<file path="config.mk">
export PLATFORM = asap7
export DESIGN_NAME = traffic_light_sequencer
export DESIGN_NICKNAME = d
export VERILOG_FILES = /design/src/rtl/traffic_light_sequencer.sv
export SDC_FILE = /design/constraint.sdc
export NUM_CORES = 1
export LEC_CHECK = 0
export BUFFER_PORTS_ARGS = -buffer_cell BUFx2_ASAP7_75t_R
export CAP_MARGIN = 5
export CORE_UTILIZATION = 30
export CORNER = WC
export DETAILED_ROUTE_END_ITERATION = 16
export PLACE_DENSITY_LB_ADDON = 0.05
export SETUP_SLACK_MARGIN = 5.0
export SYNTH_ARGS = -nofsm -noshare
export SYNTH_HDL_FRONTEND = slang
export SYNTH_SLANG_ARGS = --single-unit
</file>
<file path="constraint.sdc">
# times in ps, capacitances in fF
create_clock -name clk -period 540 [get_ports clk]
set_clock_uncertainty 20 [all_clocks]
set_input_delay 27 -clock clk [delete_from_list [all_inputs] [get_ports clk]]
set_output_delay 27 -clock clk [all_outputs]
set_load 2 [all_outputs]
</file>
<file path="src/rtl/traffic_light_sequencer.sv">
`default_nettype none
// +--------------------------------------------------------------------------+
// | traffic_light_sequencer: times dwells, issues toggles, polices LEDs.      |
// | Revision 1.0                                                             |
// +--------------------------------------------------------------------------+
module traffic_light_sequencer #(
  parameter logic [31:0] RED_TIME         = 32'd100,
  parameter logic [31:0] GREEN_TIME       = 32'd100,
  parameter logic [31:0] RESPONSE_TIMEOUT = 32'd4,
  parameter logic [31:0] TRANSIT_TIMEOUT  = 32'd64
) (
  input  logic       clk,
  input  logic       reset,
  input  logic       ce,
  input  logic       enable,
  input  logic       ped_request,
  input  logic       green_led,
  input  logic       amber_led,
  input  logic       red_led,
  output logic       toggle,
  output logic       ped_wait,
  output logic       fault,
  output logic [2:0] phase
);

  typedef enum logic [2:0] {
    ST_IDLE        = 3'd0,
    ST_DWELL_RED   = 3'd1,
    ST_DWELL_GREEN = 3'd2,
    ST_WAIT_AMBER  = 3'd3,
    ST_TRANSIT     = 3'd4,
    ST_FAULT       = 3'd5
  } state_t;

  typedef enum logic [2:0] {
    L_DARK, L_RED, L_GREEN, L_GOING_RED, L_GOING_GREEN, L_ILLEGAL
  } light_t;

  state_t      r_state;
  logic [31:0] r_cnt;
  logic        r_target;   // 1: heading for green, 0: heading for red
  logic        r_toggle;
  logic        r_ped_wait;
  logic        r_fault;

  light_t w_light;
  light_t w_amber_exp;
  light_t w_goal;
  light_t w_origin;

  always_comb begin
    w_light = L_ILLEGAL;
    case ({red_led, amber_led, green_led})
      3'b100:  w_light = L_RED;
      3'b001:  w_light = L_GREEN;
      3'b010:  w_light = L_GOING_RED;
      3'b110:  w_light = L_GOING_GREEN;
      3'b000:  w_light = L_DARK;
      default: w_light = L_ILLEGAL;
    endcase
  end

  assign w_amber_exp = r_target ? L_GOING_GREEN : L_GOING_RED;
  assign w_goal      = r_target ? L_GREEN : L_RED;
  assign w_origin    = r_target ? L_RED : L_GREEN;

  // The pulse is held across ce=0 cycles and only presented while ce is high.
  assign toggle   = r_toggle & ce;
  assign ped_wait = r_ped_wait;
  assign fault    = r_fault;
  assign phase    = r_state;

  always_ff @(posedge clk) begin
    if (reset) begin
      r_state    <= ST_IDLE;
      r_cnt      <= '0;
      r_target   <= 1'b0;
      r_toggle   <= 1'b0;
      r_ped_wait <= 1'b0;
      r_fault    <= 1'b0;
    end else if (ce) begin
      r_toggle <= 1'b0;
      if (r_cnt != 32'hFFFF_FFFF) r_cnt <= r_cnt + 32'd1;

      if (r_state != ST_FAULT && w_light == L_ILLEGAL) begin
        r_state <= ST_FAULT;
        r_cnt   <= '0;
        r_fault <= 1'b1;
      end else begin
        case (r_state)
          ST_IDLE: begin
            case (w_light)
              L_RED: begin
                r_state    <= ST_DWELL_RED;
                r_cnt      <= '0;
                r_ped_wait <= 1'b0;
              end
              L_GREEN: begin
                r_state <= ST_DWELL_GREEN;
                r_cnt   <= '0;
              end
              L_GOING_GREEN: begin
                r_state  <= ST_TRANSIT;
                r_cnt    <= '0;
                r_target <= 1'b1;
              end
              L_GOING_RED: begin
                r_state  <= ST_TRANSIT;
                r_cnt    <= '0;
                r_target <= 1'b0;
              end
              default: ;
            endcase
          end
          ST_DWELL_RED: begin
            if (w_light != L_RED) begin
              r_state <= ST_FAULT;
              r_cnt   <= '0;
              r_fault <= 1'b1;
            end else if (r_cnt >= RED_TIME && enable) begin
              r_toggle <= 1'b1;
              r_state  <= ST_WAIT_AMBER;
              r_cnt    <= '0;
              r_target <= 1'b1;
            end
          end
          ST_DWELL_GREEN: begin
            if (w_light != L_GREEN) begin
              r_state <= ST_FAULT;
              r_cnt   <= '0;
              r_fault <= 1'b1;
            end else if (r_cnt >= GREEN_TIME && r_ped_wait && enable) begin
              r_toggle <= 1'b1;
              r_state  <= ST_WAIT_AMBER;
              r_cnt    <= '0;
              r_target <= 1'b0;
            end
          end
          ST_WAIT_AMBER: begin
            if (w_light == w_amber_exp) begin
              r_state <= ST_TRANSIT;
              r_cnt   <= '0;
            end else if (w_light != w_origin || r_cnt == RESPONSE_TIMEOUT) begin
              r_state <= ST_FAULT;
              r_cnt   <= '0;
              r_fault <= 1'b1;
            end
          end
          ST_TRANSIT: begin
            if (w_light == w_goal) begin
              r_state <= r_target ? ST_DWELL_GREEN : ST_DWELL_RED;
              r_cnt   <= '0;
              if (!r_target) r_ped_wait <= 1'b0;
            end else if (w_light != w_amber_exp || r_cnt == TRANSIT_TIMEOUT) begin
              r_state <= ST_FAULT;
              r_cnt   <= '0;
              r_fault <= 1'b1;
            end
          end
          ST_FAULT: ;
          default: begin
            r_state <= ST_FAULT;
            r_cnt   <= '0;
            r_fault <= 1'b1;
          end
        endcase
      end

      // A new request outranks the clear on entry to red.
      if (ped_request && r_state != ST_FAULT) r_ped_wait <= 1'b1;
    end
  end

endmodule
`default_nettype wire

</file>
==> results.cfg, run 1 <==
[clock_tree]
clkLatencyLatePin_ps = 82
root_buffer = BUFx4
tritoncts = built
ctsHtreeMaxLevel = 2
numClockSinks = 39
clkSlewWorstSetupHoldPaths_ps = 36
numCtsBuffers = 5
clock_path_buffers = 2

[route]
antenna_left = 0
first_pass_iters = 2
avgViaCountPerCell = 6.37
wirelength_um = 823
num_vias = 2913
drc = 0
detail_route.wl_per_cell_um = 1.80
dr.first_iter.drc_count = 59

[synth]
ys_seq_elements = 39
ys_async_sr_fraction_pct = 0
syn_nets = 310
synth-simple-area-share_pct = 38.6
avgSynthCellArea_um2 = 0.120
synthAdderAreaFrac_pct = 0
ys_seq_area_share_pct = 31.4
yosys_most_used_dff = DFFHQNx1
synth_compound_area_share_pct = 18.1
syn_inst = 302
ys_warn_count = 1
yosysUniqueCellTypes = 34
synth_comb_area_leader = simple AND/OR/NAND/NOR gates
synth.cell_area_um2 = 36.3
synth_xor_area_share_pct = 5.35

[global_routing]
top_usage_layer = M2
grt_overflow = 0
track_usage_pct = 6.07
m2_usage_pct = 15.3
grt_first_pass_wirelength_um = 1290
grtUsagem3_pct = 11.5
gr-usage-m4_pct = 1.63
grt_pass1_vias = 2663
grt_start_max_net_pins = 20

[power_and_ir_drop]
power_density_mw_per_mm2 = 3510
ir_worst_vdd_mv = 1.52
leakagePower_nw = 622

[floorplan]
rows = 40
die_x_um = 13.0
coreArea_um2 = 118
die_h_um = 13.0
start_util_pct = 30.6
die-area_um2 = 169
ios = 14

[finish]
fin_cells = 457
drive_above_1_share_pct = 43.5
final_core_util_pct = 38.2
area_delta_synth_final_pct = 24.8
diodes = 0
final_common_cell = BUFx2
final_cell_mix = BUFx2, DFFHQNx1, OR3x1
nets = 386

[flow_run]
maxCapViolCount = 0

[sta]
whs_ps = 3.12
finalCritPeriodShare_pct = 103
period_minus_slack_ps = 554
final.setup.worst_slack_ps = -13.9
finalHoldViolations = 0
setup_violations = 4
final.setup.tns_ps = -28.4
finalMaxSlewViolations = 0
rsz0062_at_grt = true
worst_pin_slew_ps = 143
max_freq_mhz = 1810
relSlewSlack_pct = 55.4

[place]
dpl.hpwl_um = 615
place_congestion = 0.519
placed_cells = 434
portBuffers = 13
preCtsSetupSlack_ps = -25.1

[worst_hold_path]
worstHoldPathType = input port to flop
holdPathStages = 4

[setup_path]
required_ps = 585
critPathCaptureType = flop
setup.worst_path.class = flop to flop
worst_setup_path_start_kind = flop
rr_worst_depth = 8
cp_max_fo = 3
cp.arrival_ps = 599

[run_status]
failed_checks = setup timing
outcome = finished, violations left
==> flip-flops by register name, summed over array words and instances (netlist names) <==
| signal | count |
|---|---|
| r_cnt | 32 |
| phase | 3 |
| fault | 1 |
| ped_wait | 1 |
| r_target | 1 |
| r_toggle | 1 |
==> cells in the mapped netlist, types with 2 or more instances <==
library cell	count	area, um^2
OR3x1	33	2.89
OAI21x1	13	1.52
OA22x2	2	0.292
AND2x2	18	1.57
DFFHQNx1	39	11.4
NOR3x1	2	0.321
BUFx2	16	1.17
OA21x2	8	0.816
OR5x1	4	0.467
OA211x2	6	0.700
BUFx3	4	0.350
OR4x1	11	1.12
AND5x1	3	0.350
INVx1	19	0.831
AOI21x1	6	0.700
NAND2x1	14	1.22
OR2x2	10	0.875
AND4x1	9	0.919
NOR2x1	12	1.05
XOR2x2	9	1.44
XNOR2x2	2	0.321
OR4x2	4	0.467
AO21x1	21	1.84
AND3x1	27	2.36
==> metrics by stage <==
step	power, mW	cell area, um^2
global placement	0.109	42.5
floorplan	0.102	36.6
detailed placement	0.109	42.5
CTS	0.159	44.0
global route	0.164	45.3
finish	0.159	45.3
==> report_power, final <==
part	switching, mW	internal, mW	leakage (nW)	total, mW
sequential	0.00159	0.0694	100	0.0711
combinational	0.0186	0.0184	504	0.0375
clock	0.0227	0.0277	18.2	0.0504
==> worst max-delay path, cell delays in order (launching register included) <==
cell      delay [ps]
DFFHQNx1          84
OR5x1             77
OR4x1             65
AO21x2            46
OR4x2             72
OR3x1             50
OR3x1             46
XOR2x2            51
AND2x4            26
==> worst paths after layout <==
kind | startpoint | slack, ps | endpoint
setup reg to reg | r_cnt[5]$_SDFFE_PP0P_ | -14 | r_cnt[30]$_SDFFE_PP0P_
hold / removal | reset | 3 | fault$_SDFFE_PP0P_
setup / recovery | r_cnt[5]$_SDFFE_PP0P_ | -14 | r_cnt[30]$_SDFFE_PP0P_
hold reg to reg | fault$_SDFFE_PP0P_ | 59 | fault$_SDFFE_PP0P_
==> area by class of cell <==
class                      instances  area (um^2)
sequential                        39         11.4
fill                             635         73.1
multi-input combinational        223         22.9
inverter                          20        0.904
timing repair buffer              89         6.79
clock buffer                       6        0.948
tap                               80         2.33
==> kinds of logic (layout without fill, tap and decap cells) <==
kind of cell | after synthesis | after routing
AOI/OAI and AO/OA | 61 | 61
and+or+nand+nor | 150 | 150
DFF | 39 | 39
buffers and inverters | 40 | 115
xor gates and xnor gates | 12 | 12
==> what timing repair did <==
| item | CTS | global route |
|---|---|---|
| setup endpoints to repair | 21 | 28 |
| endpoints found under the hold margin | 6 | 0 |
| setup buffers | 3 | 10 |
| cloned | 0 | 1 |
| gates resized for setup | 2 | 4 |
| pin swaps | 8 | 7 |
| hold buffers | 3 | 0 |
==> routing by layer <==
metal  share of wire (%)  routed length (um)
M2                    47                 388
M6                     0                   0
M4                   5.0                  41
M7                     0                   0
M3                    46                 381
M5                   1.5                  12
Power figures use the tool's default switching activity.
==> run 2: changes to the inputs <==
--- a/config.mk
+++ b/config.mk
@@ -11,7 +11,9 @@
 export CORNER = WC
 export DETAILED_ROUTE_END_ITERATION = 16
 export PLACE_DENSITY_LB_ADDON = 0.05
-export SETUP_SLACK_MARGIN = 5.0
+export SETUP_SLACK_MARGIN = 30.0
+export SKIP_LAST_GASP = 1
+export SLEW_MARGIN = 25
 export SYNTH_ARGS = -nofsm -noshare
 export SYNTH_HDL_FRONTEND = slang
 export SYNTH_SLANG_ARGS = --single-unit
==> results.cfg, run 2 (same netlist as run 1, synthesis figures left out) <==
[run_status]
outcome = finished, violations left
failed_checks = setup timing

[global_routing]
grt_pass1_vias = 2664
grt_first_pass_wirelength_um = 1290
track_usage_pct = 6.07
grt_overflow = 0
grt_start_max_net_pins = 14

[place]
portBuffers = 13
dpl.hpwl_um = 626
preCtsSetupSlack_ps = -24.6
place_congestion = 0.541
placed_cells = 434

[sta]
rsz0062_at_grt = true
finalCritPeriodShare_pct = 102
max_freq_mhz = 1820
period_minus_slack_ps = 549
setup_violations = 2
whs_ps = 1.07
relSlewSlack_pct = 65.4
worst_pin_slew_ps = 111
finalHoldViolations = 0
final.setup.worst_slack_ps = -9.34
finalMaxSlewViolations = 0

[worst_hold_path]
worstHoldPathType = input port to flop
hold_end = r_cnt[25]$_SDFFE_PP0P_
holdPathStages = 4
holdCritStartpoint = reset

[setup_path]
worst_setup_path_start_kind = flop
critPathCaptureType = flop
cp.arrival_ps = 593
timing.rr.start = r_cnt[1]$_SDFFE_PP0P_
r2r_setup_slack_ps = -9
rr_worst_depth = 8
cp_max_fo = 3
worst_r2r_endpoint = r_cnt[30]$_SDFFE_PP0P_
required_ps = 584
setup.worst_path.class = flop to flop

[clock_tree]
numClockSinks = 39
tritoncts = built
clkSlewWorstSetupHoldPaths_ps = 34
ctsHtreeMaxLevel = 2
root_buffer = BUFx4
clkLatencyLatePin_ps = 81
numCtsBuffers = 5
clock_path_buffers = 2

[finish]
largest_reg_flops = 32
nets = 384
drive_above_1_share_pct = 43.0
final_cell_mix = BUFx2, DFFHQNx1, OR3x1
fillers = 619
diodes = 0
fin_cells = 457
final_common_cell = BUFx2
area_delta_synth_final_pct = 24.4
top_register = r_cnt

[route]
num_vias = 2887
detail_route.wl_per_cell_um = 1.79
wl_m2_um = 359
drc = 0
wirelength_um = 817
first_pass_iters = 3
avgViaCountPerCell = 6.32
antenna_left = 0
dr.first_iter.drc_count = 32
m3_length_um = 398
wl_m4_um = 45
highest_layer = M5

[flow_run]
maxCapViolCount = 0

[power_and_ir_drop]
ir_worst_vdd_mv = 1.19
power_density_mw_per_mm2 = 3370
leakagePower_nw = 628

[floorplan]
die_x_um = 13.0
rows = 40
start_util_pct = 30.6
ios = 14
die-area_um2 = 169
coreArea_um2 = 118
die_h_um = 13.0
run 2: power by group:
part	total, mW	switching, mW	leakage (nW)	internal, mW
Clock	0.0415	0.0218	13.0	0.0197
Combinational	0.0397	0.0192	515	0.0200
Sequential	0.0709	0.00146	99.5	0.0693
Total	0.152	0.0424	628	0.109
run 2: how the worst max path moves through the flow:
stage,slack (ps),endpoint,start
2_1_floorplan,-83,r_cnt[30]$_SDFFE_PP0P_,r_cnt[0]$_SDFFE_PP0P_
3_3_place_gp,-19,r_cnt[30]$_SDFFE_PP0P_,r_cnt[9]$_SDFFE_PP0P_
3_5_place_dp,-25,r_cnt[30]$_SDFFE_PP0P_,r_cnt[9]$_SDFFE_PP0P_
4_1_cts,-13,r_cnt[30]$_SDFFE_PP0P_,r_cnt[10]$_SDFFE_PP0P_
5_1_grt,-23,r_cnt[30]$_SDFFE_PP0P_,r_cnt[9]$_SDFFE_PP0P_
6_report,-9,r_cnt[30]$_SDFFE_PP0P_,r_cnt[1]$_SDFFE_PP0P_
run 2: per-layer routing:
layer,vias to the layer above,GRT usage (%)
M1,1217,-
M2,1559,14.3
M3,98,12.2
M4,13,1.58
M5,0,1.43
M6,0,0
M7,-,0
run 2: area by class of cell:
| class | count | area (um^2) | share of cell area [%] |
|---|---|---|---|
| multi-input cells | 223 | 22.8 | 50.5 |
| clock buffers | 8 | 0.816 | 1.81 |
| inverters | 20 | 0.904 | 2.00 |
| repair buffers | 87 | 6.90 | 15.3 |
| flip-flops and latches | 39 | 11.4 | 25.2 |
| well taps | 80 | 2.33 | 5.17 |
run 2: per-stage QoR:
| step | cell area, um^2 | TNS [ps] | power (mW) | utilization [%] |
|---|---|---|---|---|
| 2_1_floorplan | 37.0 | -228 | 0.103 | - |
| 5_1_grt | 45.1 | -293 | 0.158 | 38.1 |
| 3_3_place_gp | 42.8 | -52.9 | 0.110 | 36.1 |
| 6_report | 45.1 | -15.1 | 0.152 | 38.1 |
| 4_1_cts | 45.0 | -109 | 0.153 | 38.0 |
| 3_5_place_dp | 42.8 | -68.5 | 0.109 | 36.1 |
run 2: repair_timing:
action,4_1_cts,5_1_grt
setup buffers,9,1
gates resized for setup,8,4
hold endpoints to repair,7,0
pin swaps,10,3
setup endpoints to repair,35,36
cloned,1,0
hold buffers,4,0
run 2: critical path, cell delays in order, from the launching register on:
cell	delay, ps
DFFHQNx1	84
OR4x2	73
OR4x1	66
AO21x2	45
OR4x2	70
OR3x1	51
OR3x1	46
XOR2x2	51
AND2x4	26
==> run 3: changes to the inputs <==
--- a/config.mk
+++ b/config.mk
@@ -7,10 +7,10 @@
 export LEC_CHECK = 0
 export BUFFER_PORTS_ARGS = -buffer_cell BUFx2_ASAP7_75t_R
 export CAP_MARGIN = 5
-export CORE_UTILIZATION = 30
+export CORE_UTILIZATION = 55
 export CORNER = WC
 export DETAILED_ROUTE_END_ITERATION = 16
-export PLACE_DENSITY_LB_ADDON = 0.05
+export PLACE_DENSITY = 0.82
 export SETUP_SLACK_MARGIN = 30.0
 export SKIP_LAST_GASP = 1
 export SLEW_MARGIN = 25
==> results.cfg, run 3 (same netlist as run 1, synthesis figures left out) <==
[place]
place_congestion = 0.621
dpl.hpwl_um = 528
placed_cells = 407
preCtsSetupSlack_ps = -18.6
placed_area_um2 = 41.7
portBuffers = 13

[setup_path]
startpoint = r_cnt[9]$_SDFFE_PP0P_
critPathMostFrequentCell = OR3x1
setup.worst_path.class = flop to flop
worst_r2r_endpoint = r_cnt[30]$_SDFFE_PP0P_
path_cells = OR5x1 -> OR4x1 -> AO21x2 -> OR4x2 -> OR3x1 -> OR3x1 -> XOR2x2 -> AND2x4
slowest_stage = DFFHQNx1
rr_worst_depth = 8
cp.arrival_ps = 607
critPathCaptureType = flop
required_ps = 582
r2r_setup_slack_ps = -25
crit_cells = 8
timing.rr.start = r_cnt[9]$_SDFFE_PP0P_
cpPeakStageDelay_ps = 93
critPathCapture = r_cnt[30]$_SDFFE_PP0P_
cp_top_family = simple AND/OR/NAND/NOR gates
worst_setup_path_start_kind = flop
cp.buffers_inverters = 0
cp_max_fo = 3

[finish]
area_delta_synth_final_pct = 24.4
final_common_cell = BUFx2
diodes = 0
top_register = r_cnt
final_cell_mix = BUFx2, DFFHQNx1, OR3x1
fillers = 310
nets = 388
final_area_um2 = 45.1
drive_above_1_share_pct = 44.6
fin_cells = 439
largest_reg_flops = 32

[sta]
relSlewSlack_pct = 57.0
whs_ps = 2.16
finalMaxSlewViolations = 0
period_minus_slack_ps = 565
final.setup.worst_slack_ps = -24.9
worst_pin_slew_ps = 138
finalCritPeriodShare_pct = 105
setup_violations = 6
finalHoldViolations = 0
rsz0062_at_grt = true
max_freq_mhz = 1770

[run_status]
outcome = finished, violations left
failed_checks = setup timing

[route]
wl_m2_um = 281
num_vias = 2977
wl_m4_um = 64
dr.first_iter.drc_count = 83
avgViaCountPerCell = 6.78
wirelength_um = 724
antenna_left = 0
m3_length_um = 365
drc = 0
first_pass_iters = 4
detail_route.wl_per_cell_um = 1.65

[flow_run]
maxCapViolCount = 0

[floorplan]
die-area_um2 = 102
die_x_um = 10.1
rows = 29
coreArea_um2 = 63.0
die_h_um = 10.1
start_util_pct = 57.6
ios = 14

[power_and_ir_drop]
power_density_mw_per_mm2 = 3210
p_total_mw = 0.145
leakagePower_nw = 636
ir_worst_vdd_mv = 1.02

[clock_tree]
root_buffer = BUFx2
ctsHtreeMaxLevel = 2
tritoncts = built
clock_path_buffers = 2
clkSlewWorstSetupHoldPaths_ps = 54
numCtsBuffers = 5
numClockSinks = 39
clkLatencyLatePin_ps = 81

[global_routing]
track_usage_pct = 8.93
grt_first_pass_wirelength_um = 1190
grt_pass1_vias = 2705
grt_overflow = 0
grt_start_max_net_pins = 13

[worst_hold_path]
worstHoldPathType = input port to flop
holdCritStartpoint = ped_request
run 3: changes by cell type in the layout (fill, tap and decap cells not counted), moves of 2 or more:
cell,change
BUFx3,+4
BUFx2,+6
BUFx6f,-2
AND5x1,-3
BUFx4,-5
AND5x2,+3
run 3: metrics by stage:
stage | util (%) | TNS (ps)
after floorplan | - | -228
after global placement | 66.3 | -75.7
after detailed placement | 66.3 | -98.1
after CTS | 70.4 | -51.1
after global routing | 71.6 | -147
final | 71.6 | -79.0
run 3: timing repair:
action	in CTS	in global routing
setup buffers	14	6
resized for setup	16	5
pin swaps	10	9
endpoints found under the hold margin	6	0
hold buffers	4	0
endpoints found under the setup margin	35	34
cloned	1	0
run 3: cell type report:
type / count / area, um^2 / share of cell area, %
Multi-Input combinational cell: 223 / 23.3 / 51.7
Sequential cell: 39 / 11.4 / 25.2
Timing Repair Buffer: 91 / 7.14 / 15.8
Tap cell: 58 / 1.69 / 3.75
Inverter: 20 / 0.904 / 2.00
Clock buffer: 7 / 0.554 / 1.23
Clock inverter: 1 / 0.102 / 0.226
run 3: per-layer routing:
metal | share of wire, % | vias to the layer above | GRT usage, %
M1 | - | 1225 | -
M2 | 39 | 1565 | 21.0
M3 | 50 | 168 | 18.6
M4 | 8.8 | 19 | 1.95
M5 | 1.7 | 0 | 1.35
M6 | 0 | 0 | 0
M7 | 0 | - | 0
run 3: worst min-delay path by stage:
stage	end	slack (ps)	cells past startpoint
2_1_floorplan	r_cnt[0]$_SDFFE_PP0P_	38	2
3_3_place_gp	r_cnt[25]$_SDFFE_PP0P_	43	2
3_5_place_dp	r_cnt[25]$_SDFFE_PP0P_	44	2
4_1_cts	ped_wait$_SDFFE_PP0P_	3	5
5_1_grt	ped_wait$_SDFFE_PP0P_	3	5
6_report	ped_wait$_SDFFE_PP0P_	2	5
run 3: report_power, final:
part / switching, mW / leakage [nW] / internal (mW)
logic: 0.0190 / 527 / 0.0195
registers: 0.00163 / 100 / 0.0692
clock network: 0.0222 / 9.31 / 0.0124
run 3: worst reg2reg max path, stage delays in order (launching register included):
cell and delay (ps):
DFFHQNx1 93, OR5x1 77, OR4x1 63, AO21x2 47
OR4x2 74, OR3x1 51, OR3x1 47, XOR2x2 51
AND2x4 26
